**src/rtl/uart_ctrl_pkg.sv**
```systemverilog
// rtl/uart_ctrl_pkg.sv - shared state encoding and width helper for the UART transmit arbiter
package uart_ctrl_pkg;

   typedef enum logic [1:0] {IDLE, START, WAIT_DONE} arb_state_t;

   localparam logic [1:0] ST_IDLE      = 2'd0;
   localparam logic [1:0] ST_START     = 2'd1;
   localparam logic [1:0] ST_WAIT_DONE = 2'd2;

   function automatic int gid_w(input int n);
      return (n > 1) ? $clog2(n) : 1;
   endfunction

endpackage

```
**src/rtl/uart_tx_arbiter_if.sv**
```systemverilog
// rtl/uart_tx_arbiter_if.sv - requester and UART transmit handshake bundle
interface uart_tx_arbiter_if
   import uart_ctrl_pkg::*;
#(
   parameter int NUM_REQ   = 4,
   parameter int DATA_BITS = 8
);
   localparam int GW = gid_w(NUM_REQ);

   logic [NUM_REQ-1:0]           Req;
   logic [NUM_REQ*DATA_BITS-1:0] Req_Data;
   logic [NUM_REQ-1:0]           Ack;
   logic [NUM_REQ-1:0]           Done;
   logic                         Err;
   logic [GW-1:0]                Grant_Id;
   logic                         Arb_Busy;
   logic [DATA_BITS-1:0]         Tx_Data;
   logic                         Transmit_Start;
   logic                         Tx_Busy;
   logic                         CTS;
   logic                         BIST_Busy;

   modport master (
      input  Req, Req_Data, Tx_Busy, CTS, BIST_Busy,
      output Ack, Done, Err, Grant_Id, Arb_Busy, Tx_Data, Transmit_Start
   );

   modport slave (
      output Req, Req_Data, Tx_Busy, CTS, BIST_Busy,
      input  Ack, Done, Err, Grant_Id, Arb_Busy, Tx_Data, Transmit_Start
   );

endinterface

```
**src/rtl/uart_rr_pick.sv**
```systemverilog
// rtl/uart_rr_pick.sv - combinational rotating-priority picker starting at ptr_i
module uart_rr_pick
   import uart_ctrl_pkg::*;
#(
   parameter int NUM_REQ = 4,
   parameter int GW      = gid_w(NUM_REQ)
) (
   input  logic [NUM_REQ-1:0] req_i,
   input  logic [GW-1:0]      ptr_i,
   output logic               valid_o,
   output logic [GW-1:0]      winner_o
);

   logic [GW-1:0] idx;

   // Scan from the farthest offset down so the closest requester to ptr_i wins.
   always_comb begin
      valid_o  = 1'b0;
      winner_o = '0;
      idx      = '0;
      for (int k = NUM_REQ - 1; k >= 0; k--) begin
         idx = GW'((int'(ptr_i) + k) % NUM_REQ);
         if (req_i[idx]) begin
            valid_o  = 1'b1;
            winner_o = idx;
         end
      end
   end

endmodule

```
**src/rtl/uart_tx_arbiter.sv**
```systemverilog
// rtl/uart_tx_arbiter.sv - round-robin sharing of one UART transmitter among NUM_REQ requesters
module uart_tx_arbiter
   import uart_ctrl_pkg::*;
#(
   parameter int NUM_REQ       = 4,
   parameter int DATA_BITS     = 8,
   parameter int START_TIMEOUT = 16
) (
   input  logic              Clk,
   input  logic              Rst,
   uart_tx_arbiter_if.master bus
);

   localparam int GW = gid_w(NUM_REQ);
   localparam int CW = (START_TIMEOUT > 1) ? $clog2(START_TIMEOUT) : 1;
   localparam logic [CW-1:0] CNT_LAST = CW'(START_TIMEOUT - 1);

   logic [1:0]           state_q, state_d;
   logic [GW-1:0]        ptr_q, ptr_d, gid_q, gid_d;
   logic [GW-1:0]        pick_id, gid_next;
   logic                 pick_valid;
   logic [CW-1:0]        cnt_q, cnt_d;
   logic [DATA_BITS-1:0] data_q, data_d;
   logic [NUM_REQ-1:0]   ack_q, ack_d, done_q, done_d;
   logic                 start_q, start_d, err_q, err_d, busy_q;
   logic [DATA_BITS-1:0] req_bytes [NUM_REQ];

   always_comb begin
      for (int i = 0; i < NUM_REQ; i++) begin
         req_bytes[i] = bus.Req_Data[i*DATA_BITS +: DATA_BITS];
      end
   end

   uart_rr_pick #(.NUM_REQ(NUM_REQ), .GW(GW)) u_pick (
      .req_i    (bus.Req),
      .ptr_i    (ptr_q),
      .valid_o  (pick_valid),
      .winner_o (pick_id)
   );

   assign gid_next = (gid_q == GW'(NUM_REQ - 1)) ? '0 : gid_q + GW'(1);

   always_comb begin
      state_d = state_q;
      ptr_d   = ptr_q;
      gid_d   = gid_q;
      cnt_d   = cnt_q;
      data_d  = data_q;
      start_d = start_q;
      ack_d   = '0;
      done_d  = '0;
      err_d   = 1'b0;
      case (state_q)
         ST_IDLE: begin
            if (pick_valid && bus.CTS && !bus.BIST_Busy && !bus.Tx_Busy) begin
               ack_d   = NUM_REQ'(1) << pick_id;
               gid_d   = pick_id;
               data_d  = req_bytes[pick_id];
               start_d = 1'b1;
               cnt_d   = '0;
               state_d = ST_START;
            end
         end
         ST_START: begin
            if (bus.Tx_Busy) begin
               start_d = 1'b0;
               state_d = ST_WAIT_DONE;
            end else if (cnt_q == CNT_LAST) begin
               // The UART never acknowledged; give up and move fairness past this requester.
               start_d = 1'b0;
               err_d   = 1'b1;
               ptr_d   = gid_next;
               state_d = ST_IDLE;
            end else begin
               cnt_d = cnt_q + CW'(1);
            end
         end
         ST_WAIT_DONE: begin
            if (!bus.Tx_Busy) begin
               done_d  = NUM_REQ'(1) << gid_q;
               ptr_d   = gid_next;
               state_d = ST_IDLE;
            end
         end
         default: begin
            start_d = 1'b0;
            state_d = ST_IDLE;
         end
      endcase
   end

   always_ff @(posedge Clk or negedge Rst) begin
      if (!Rst) begin
         state_q <= ST_IDLE;
         ptr_q   <= '0;
         gid_q   <= '0;
         cnt_q   <= '0;
         data_q  <= '0;
         start_q <= 1'b0;
         ack_q   <= '0;
         done_q  <= '0;
         err_q   <= 1'b0;
         busy_q  <= 1'b0;
      end else begin
         state_q <= state_d;
         ptr_q   <= ptr_d;
         gid_q   <= gid_d;
         cnt_q   <= cnt_d;
         data_q  <= data_d;
         start_q <= start_d;
         ack_q   <= ack_d;
         done_q  <= done_d;
         err_q   <= err_d;
         busy_q  <= (state_d != ST_IDLE);
      end
   end

   assign bus.Ack            = ack_q;
   assign bus.Done           = done_q;
   assign bus.Err            = err_q;
   assign bus.Grant_Id       = gid_q;
   assign bus.Arb_Busy       = busy_q;
   assign bus.Tx_Data        = data_q;
   assign bus.Transmit_Start = start_q;

endmodule

```
**src/flat_wrapper.sv**
```systemverilog
// flat-port wrapper written by rule: the top's interface ports become plain ports
module uart_tx_arbiter_flat import uart_ctrl_pkg::*;
#(
   parameter int NUM_REQ       = 4,
   parameter int DATA_BITS     = 8,
   parameter int START_TIMEOUT = 16
)
  (Clk, Rst, bus_Req, bus_Req_Data, bus_Tx_Busy, bus_CTS, bus_BIST_Busy, bus_Ack, bus_Done, bus_Err, bus_Grant_Id, bus_Arb_Busy, bus_Tx_Data, bus_Transmit_Start);
  uart_tx_arbiter_if #(.NUM_REQ(NUM_REQ), .DATA_BITS(DATA_BITS)) bus_i ();
  input  logic Clk;
  input  logic Rst;
  input wire logic [$bits(bus_i.Req)-1:0] bus_Req;
  input wire logic [$bits(bus_i.Req_Data)-1:0] bus_Req_Data;
  input wire logic [$bits(bus_i.Tx_Busy)-1:0] bus_Tx_Busy;
  input wire logic [$bits(bus_i.CTS)-1:0] bus_CTS;
  input wire logic [$bits(bus_i.BIST_Busy)-1:0] bus_BIST_Busy;
  output wire logic [$bits(bus_i.Ack)-1:0] bus_Ack;
  output wire logic [$bits(bus_i.Done)-1:0] bus_Done;
  output wire logic [$bits(bus_i.Err)-1:0] bus_Err;
  output wire logic [$bits(bus_i.Grant_Id)-1:0] bus_Grant_Id;
  output wire logic [$bits(bus_i.Arb_Busy)-1:0] bus_Arb_Busy;
  output wire logic [$bits(bus_i.Tx_Data)-1:0] bus_Tx_Data;
  output wire logic [$bits(bus_i.Transmit_Start)-1:0] bus_Transmit_Start;
  assign bus_i.Req = bus_Req;
  assign bus_i.Req_Data = bus_Req_Data;
  assign bus_i.Tx_Busy = bus_Tx_Busy;
  assign bus_i.CTS = bus_CTS;
  assign bus_i.BIST_Busy = bus_BIST_Busy;
  assign bus_Ack = bus_i.Ack;
  assign bus_Done = bus_i.Done;
  assign bus_Err = bus_i.Err;
  assign bus_Grant_Id = bus_i.Grant_Id;
  assign bus_Arb_Busy = bus_i.Arb_Busy;
  assign bus_Tx_Data = bus_i.Tx_Data;
  assign bus_Transmit_Start = bus_i.Transmit_Start;
  uart_tx_arbiter #(.NUM_REQ(NUM_REQ), .DATA_BITS(DATA_BITS), .START_TIMEOUT(START_TIMEOUT)) u_core (.Clk(Clk), .Rst(Rst), .bus(bus_i));
endmodule
```
**config.mk**
```make
export PLATFORM = asap7
export DESIGN_NAME = uart_tx_arbiter_flat
export DESIGN_NICKNAME = d
export VERILOG_FILES = /design/src/rtl/uart_ctrl_pkg.sv /design/src/rtl/uart_tx_arbiter_if.sv /design/src/rtl/uart_rr_pick.sv /design/src/rtl/uart_tx_arbiter.sv /design/src/flat_wrapper.sv
export SDC_FILE = /design/constraint.sdc
export NUM_CORES = 1
export LEC_CHECK = 0
export ABC_AREA = 1
export BUFFER_PORTS_ARGS = -buffer_cell BUFx2_ASAP7_75t_R
export CAP_MARGIN = 10
export CORE_MARGIN = 2
export CORE_UTILIZATION = 30
export CORNER = BC
export CTS_BUF_LIST = BUFx2_ASAP7_75t_R
export DETAILED_ROUTE_END_ITERATION = 10
export PLACE_DENSITY = 0.53
export SLEW_MARGIN = 20
export SYNTH_ARGS = -nofsm -noshare
export SYNTH_HDL_FRONTEND = slang
export SYNTH_HIERARCHICAL = 1
export SYNTH_MINIMUM_KEEP_SIZE = 0
export SYNTH_SLANG_ARGS = --single-unit
```
**constraint.sdc**
```tcl
# times in ps, capacitances in fF
create_clock -name Clk -period 320 [get_ports Clk]
set_clock_uncertainty 15 [all_clocks]
set_input_delay 16 -clock Clk [delete_from_list [all_inputs] [get_ports Clk]]
set_output_delay 16 -clock Clk [all_outputs]
set_load 5 [all_outputs]
```
==> run metrics, run 1 <==
vias in the first global route=2412; Hold Crit Class=in2reg; H-tree depth reported by CTS=2; Final Hold Viols=0; Routed Antenna Nets=0; n_diodes=0; register clock-pin slew on the reported worst setup and hold paths=23 ps; post-route cell area=43.4 µm²; CTS tree=built; max cap viols=0; Routed M3 length=343 µm; DRT Pass-1 Iters=2; crit path DAT=310 ps; CTS Root Cell=BUFx2; share of cells above drive strength 1=42.2%; Tcrit/Tclk final=93.9%; Tot GR Track Use=4.45%; switching share of power=50.9%; DRT iter0 DRCs=38; max layer used=M5; Die X=14.1 µm; clk sinks=29; io pins=62; synthesized area=30.7 µm²; Synth cell types=29; register area share after synthesis=35.8%; Comb power frac=76.8%; Layout Cells excl Fill=470; Worst Path Required=329 ps; crit-path max cell delay=48 ps; main combinational cell family by area after synthesis=simple AND/OR/NAND/NOR gates; count of final setup violators=0; Die Span Y=14.1 µm; leak pwr=20.9 nW; sequential share of power=16.5%; Compound-Gate Fraction of Synth Area=23.3%; post-DP HPWL=555 µm; worst-margin pin slew=99.9 ps; Slowest cell on crit path=DFFASRHQNx1; Worst Setup End Kind=flip-flop; Clock Latency Late Sink=38 ps; Ys Warns=34; die area=199 µm²; pwr dens=27200 mW/mm²; wire length on M4=51 µm; Setup CP Type=reg2reg; CP Cell Sequence=INVx1, BUFx3, INVx1, NAND2x1, AOI21x1, NOR2x1, OAI21x1, NAND2x1, NAND2x2, BUFx6f, OAI21x1, OA22x2, BUFx2, OAI21x1; post-synthesis simple-gate area fraction=27.6%; Overflow after GRT=0; I/O Buffers=61; most frequent cells in the layout=121 x BUFx2, 46 x INVx1, 37 x OAI21x1; wl on M2=277 µm; Residual DRC=0; Int Power=0.000579 W; Max clock buf depth=2; via count=2470; worst-path fanout max=13; Nets=438; # rows=36; first-pass GRT wire length=1150 µm; setup TNS=0 ps; most used cell, CP=OAI21x1; XOR/XNOR share of the synthesized area=1.66%; wire length per cell=1.58 µm; commonest non-fill, non-tap cell in the layout=BUFx2; Net Sw Power=0.000600 W; Layout area overhead=41.0%; f_max=3330 MHz; Period minus WS final=300 ps; status=finished, final reports clean; routability-driven placement congestion ratio=0.547; post-synthesis adder-cell area fraction=0%; cts bufs inserted=5; WL final=741 µm; via/cell ratio=5.26; largest net degree at the start of global routing=30; Avg Synthesized Cell Area=0.128 µm²; # fillers=528; VDD IR max=6450 µV; startpoint types=flip-flop; RSZ-0062 raised after global routing=false; WHS=4.84 ps; total placed cells including tap cells=397; Max Slew Vio Count=0; #FFs+latches synth=29; core region area=97.6 µm²; Synth Instances=240; Initial Util=31.5%; clock power share=6.7%; Slew headroom=68.8%; Post-DP Area=37.8 µm²
## cell type report
class                      instances  area (µm²)  area share, %
clock buffer                       5       0.365          0.841
inverter                          50        2.30           5.31
timing repair inverter             1      0.0875          0.202
multi-input combinational        152        16.3           37.7
timing repair buffer             129        9.71           22.4
sequential                        29        11.0           25.4
clock inverter                     3       0.204          0.471
tie                               29        1.27           2.93
tap                               72        2.10           4.84
## synthesized netlist by cell type (all sizes together)
master,number,area share [%]
OAI21,37,14
XNOR2,1,0.57
OR5,1,0.38
INV,50,7.4
DFFASRHQN,29,36
XOR2,2,1.1
AND2,5,1.6
TIEHI,1,0.14
OA21,2,0.66
AND4,1,0.38
AO21,5,1.4
NAND3,3,2.0
OA22,8,3.8
AND3,5,1.4
BUF,9,4.1
OR2,1,0.28
AOI21,9,3.4
NOR2,31,9.0
NOR3,1,0.52
NAND2,39,12
## critical path: cells and delay by family (launching register included)
| family | cells | cell delay (ps) |
|---|---|---|
| AO/OA/AOI/OAI | 5 | 63 |
| buffers and inverters | 5 | 90 |
| flip-flops | 1 | 48 |
| AND/OR/NAND/NOR | 4 | 65 |
## power by group through the flow
stage	logic [W]	clock network (W)	registers, W
after floorplan	0.000692	0	0.000196
after global placement	0.000747	0	0.000198
after detailed placement	0.000750	0	0.000199
after CTS	0.000828	0.0000810	0.000195
after global routing	0.000949	0.0000851	0.000197
final	0.000905	0.0000795	0.000195
## through the flow
step                power [W]  util, %  setup slack [ps]
CTS                   0.00110     43.4              6.93
finish                0.00118     44.4              19.6
floorplan            0.000888        -              44.0
global route          0.00123     44.4              6.80
global placement     0.000945     38.7              26.3
detailed placement   0.000949     38.7              23.6
## final timing paths
kind                       slack [ps]                     to            start  cells past startpoint
hold / removal                      5        u_core/cnt_q[0]      bus_Tx_Busy                      5
setup reg to reg                   20  u_core/bus.Tx_Data[0]  u_core/ptr_q[0]                     14
max in group asynchronous         257  u_core/bus.Tx_Data[3]              Rst                      4
setup / recovery                   20  u_core/bus.Tx_Data[0]  u_core/ptr_q[0]                     14
min in group asynchronous           9         u_core/bus.Err              Rst                      4
hold reg to reg                    24        u_core/ptr_q[1]  u_core/ptr_q[1]                      1
## flip-flops by register name, indices dropped and copies added (netlist names)
signal	flops
u_core/bus.Done	4
u_core/bus.Err	1
u_core/state_q	2
u_core/bus.Transmit_Start	1
u_core/bus.Tx_Data	8
u_core/bus.Ack	4
u_core/cnt_q	4
u_core/bus.Arb_Busy	1
u_core/bus.Grant_Id	2
u_core/ptr_q	2
## layer usage
| metal | vias to the layer above | track usage (%) |
|---|---|---|
| M1 | 1024 | - |
| M2 | 1287 | 8.90 |
| M3 | 108 | 8.57 |
| M4 | 51 | 1.66 |
| M5 | 0 | 2.79 |
| M6 | 0 | 0 |
| M7 | - | 0 |
## cells by family (layout without fill, tap and decap cells)
logic type	Yosys count	in the layout
buffers and inverters	59	188
flip-flops	29	29
AO/OA/AOI/OAI	61	61
XOR/XNOR	3	3
other	1	29
AND/OR/NAND/NOR	87	88
## timing repair
| item | 4_1_cts | 5_1_grt |
|---|---|---|
| setup endpoints to repair | 0 | 8 |
| hold endpoints to repair | 41 | 0 |
| hold buffers | 55 | 0 |
| setup buffers | 0 | 8 |
| resized for setup | 0 | 3 |
No activity file was read; power rests on OpenSTA's default activity.
==> run 2, diff against run 1 <==
--- a/config.mk
+++ b/config.mk
@@ -13,7 +13,7 @@
 export CORNER = BC
 export CTS_BUF_LIST = BUFx2_ASAP7_75t_R
 export DETAILED_ROUTE_END_ITERATION = 10
-export PLACE_DENSITY = 0.53
+export PLACE_DENSITY = 0.54
 export SLEW_MARGIN = 20
 export SYNTH_ARGS = -nofsm -noshare
 export SYNTH_HDL_FRONTEND = slang
==> constraint.sdc (replaced) <==
# times in ps, capacitances in fF
create_clock -name Clk -period 270 [get_ports Clk]
set_clock_uncertainty 15 [all_clocks]
set_input_delay 13.5 -clock Clk [delete_from_list [all_inputs] [get_ports Clk]]
set_output_delay 13.5 -clock Clk [all_outputs]
set_load 5 [all_outputs]
==> run 2 against run 1 <==
Effect of this change:
- cell count up 5.3%
- die area is the same
- worst hold slack worse by 2.3 ps
- total power is 14% higher
- via count increased by 6.6%
==> run metrics, run 2 (synthesis results as in run 1) <==
largest net degree at the start of global routing=30 (unchanged); Worst Setup End Kind=flip-flop (unchanged); pwr dens=29400 mW/mm² (was 27200 mW/mm²); max cap viols=0 (unchanged); Setup CP Type=reg2reg (unchanged); flop2flop setup slack=3 ps (was 20 ps); commonest non-fill, non-tap cell in the layout=BUFx2 (unchanged); n_diodes=0 (unchanged); vias in the first global route=2557 (was 2412); clk sinks=29 (unchanged); worst-path fanout max=7 (was 13); WHS Path Cells=5 (unchanged); leak pwr=23.0 nW (was 20.9 nW); # rows=36 (unchanged); reg2reg path depth=13 (was 14); register clock-pin slew on the reported worst setup and hold paths=22 ps (was 23 ps); Tcrit/Tclk final=98.8% (was 93.9%); most used cell, CP=OAI21x1 (unchanged); first-pass GRT wire length=1220 µm (was 1150 µm); startpoint types=flip-flop (unchanged); CTS tree=built (unchanged); via count=2634 (was 2470); CP Cell Sequence=INVx3, BUFx4f, NAND2x2, OAI21x1, NAND2x1, NAND2x1, OAI21x1, NAND2x1, NAND2x2, BUFx4f, OAI21x1, OA22x2, OAI21x1 (was INVx1, BUFx3, INVx1, NAND2x1, AOI21x1, NOR2x1, OAI21x1, NAND2x1, NAND2x2, BUFx6f, OAI21x1, OA22x2, BUFx2, OAI21x1); DRT Pass-1 Iters=4 (was 2); most frequent cells in the layout=138 x BUFx2, 45 x INVx1, 37 x OAI21x1 (was 121 x BUFx2, 46 x INVx1, 37 x OAI21x1); Final Hold Viols=0 (unchanged); Layout Utilization=46.7% (was 44.4%); Initial Util=31.5% (unchanged); Die X=14.1 µm (unchanged); number of flip-flops in the largest register=8 (unchanged); io pins=62 (unchanged); R2R Path End=u_core/bus.Tx_Data[6] (was u_core/bus.Tx_Data[0]); die area=199 µm² (unchanged); Max Slew Vio Count=0 (unchanged); share of cells above drive strength 1=45.9% (was 42.2%); Overflow after GRT=0 (unchanged); Slowest cell on crit path=DFFASRHQNx1 (unchanged); WL final=778 µm (was 741 µm); status=finished, final reports clean (unchanged); min-delay src=bus_Tx_Busy (unchanged); hold path endpoint=u_core/cnt_q[0] (unchanged); Die Span Y=14.1 µm (unchanged); f_max=3750 MHz (was 3330 MHz); Max clock buf depth=2 (unchanged); Period minus WS final=267 ps (was 300 ps); Setup crit start=u_core/ptr_q[0] (unchanged); Layout area overhead=48.2% (was 41.0%); worst-margin pin slew=96.3 ps (was 99.9 ps); post-DP HPWL=576 µm (was 555 µm); reg2reg start=u_core/ptr_q[0] (unchanged); wire length per cell=1.57 µm (was 1.58 µm); Tot GR Track Use=4.78% (was 4.45%); Worst Path Required=279 ps (was 329 ps); I/O Buffers=61 (unchanged); VDD IR max=6460 µV (was 6450 µV); DRT iter0 DRCs=45 (was 38); Residual DRC=0 (unchanged); Hold Crit Class=in2reg (unchanged); Slew headroom=69.9% (was 68.8%); core region area=97.6 µm² (unchanged); Nets=463 (was 438); RSZ-0062 raised after global routing=true (was false); total power=0.00134 W (was 0.00118 W); H-tree depth reported by CTS=2 (unchanged); Routed Antenna Nets=0 (unchanged); cts bufs inserted=5 (unchanged); routability-driven placement congestion ratio=0.552 (was 0.547); CTS Root Cell=BUFx2 (unchanged); via/cell ratio=5.32 (was 5.26); count of final setup violators=0 (unchanged); crit-path max cell delay=51 ps (was 48 ps); Clock Latency Late Sink=37 ps (was 38 ps); crit path DAT=275 ps (was 310 ps)
## run 2: changes by cell type in the layout (fill, tap and decap cells not counted), sizes merged
cell,change
BUF,+28
INV,-2
NAND2,-1
## run 2: cell type report
type | instances | area (µm²)
clock inverters | 2 | 0.131
tie cells | 29 | 1.27
fillers | 551 | 52.1
well taps | 72 | 2.10
multi-input cells | 151 | 16.2
flip-flops and latches | 29 | 11.0
repair buffers | 156 | 12.1
clock buffers | 6 | 0.437
inverters | 50 | 2.33
## run 2: where the power goes
| part | leakage [nW] | total, W | switching (W) | internal [W] |
|---|---|---|---|---|
| registers | 3.11 | 0.000232 | 0.0000354 | 0.000197 |
| clock network | 0.342 | 0.0000936 | 0.0000608 | 0.0000328 |
| logic | 19.6 | 0.00101 | 0.000597 | 0.000418 |
## run 2: per-stage QoR
step	setup slack, ps	hold WS [ps]	area (µm²)	std cells	TNS, ps
floorplan	0.617	-18.4	32.0	268	0
global placement	-1.02	18.4	38.6	404	-1.42
detailed placement	-4.75	18.8	38.6	404	-14.4
CTS	2.12	1.81	44.6	486	0
global route	-3.72	2.81	45.6	495	-19.2
finish	3.35	2.56	45.6	495	0
## run 2: how the worst max path moves through the flow
stage / end / slack, ps / cells after the start
2_1_floorplan: u_core/bus.Tx_Data[0] / 0.6 / 15
5_1_grt: u_core/bus.Tx_Data[4] / -4 / 13
3_5_place_dp: u_core/bus.Tx_Data[2] / -5 / 13
6_report: u_core/bus.Tx_Data[6] / 3 / 13
4_1_cts: u_core/bus.Tx_Data[7] / 2 / 13
3_3_place_gp: u_core/bus.Tx_Data[2] / -1 / 13
## run 2: critical path, delay by kind of cell (launching register included)
family	cells	cell delay, ps
buffers and inverters	3	55
AO/OA/AOI/OAI	5	61
flip-flops	1	51
AND/OR/NAND/NOR	5	66
## run 2: repair_timing
item | in CTS | in global routing
hold buffers | 71 | 0
pin swaps | 0 | 3
resized for setup | 1 | 7
hold endpoints to repair | 42 | 0
setup buffers | 3 | 8
cloned | 0 | 1
setup endpoints to repair | 11 | 12
## run 2: layer usage
metal | GRT usage, % | vias to the layer above | wire length [µm]
M7 | 0 | - | 0
M3 | 9.36 | 111 | 372
M4 | 1.94 | 50 | 58
M6 | 0 | 0 | 0
M1 | - | 1074 | -
M2 | 9.30 | 1399 | 274
M5 | 2.91 | 0 | 72
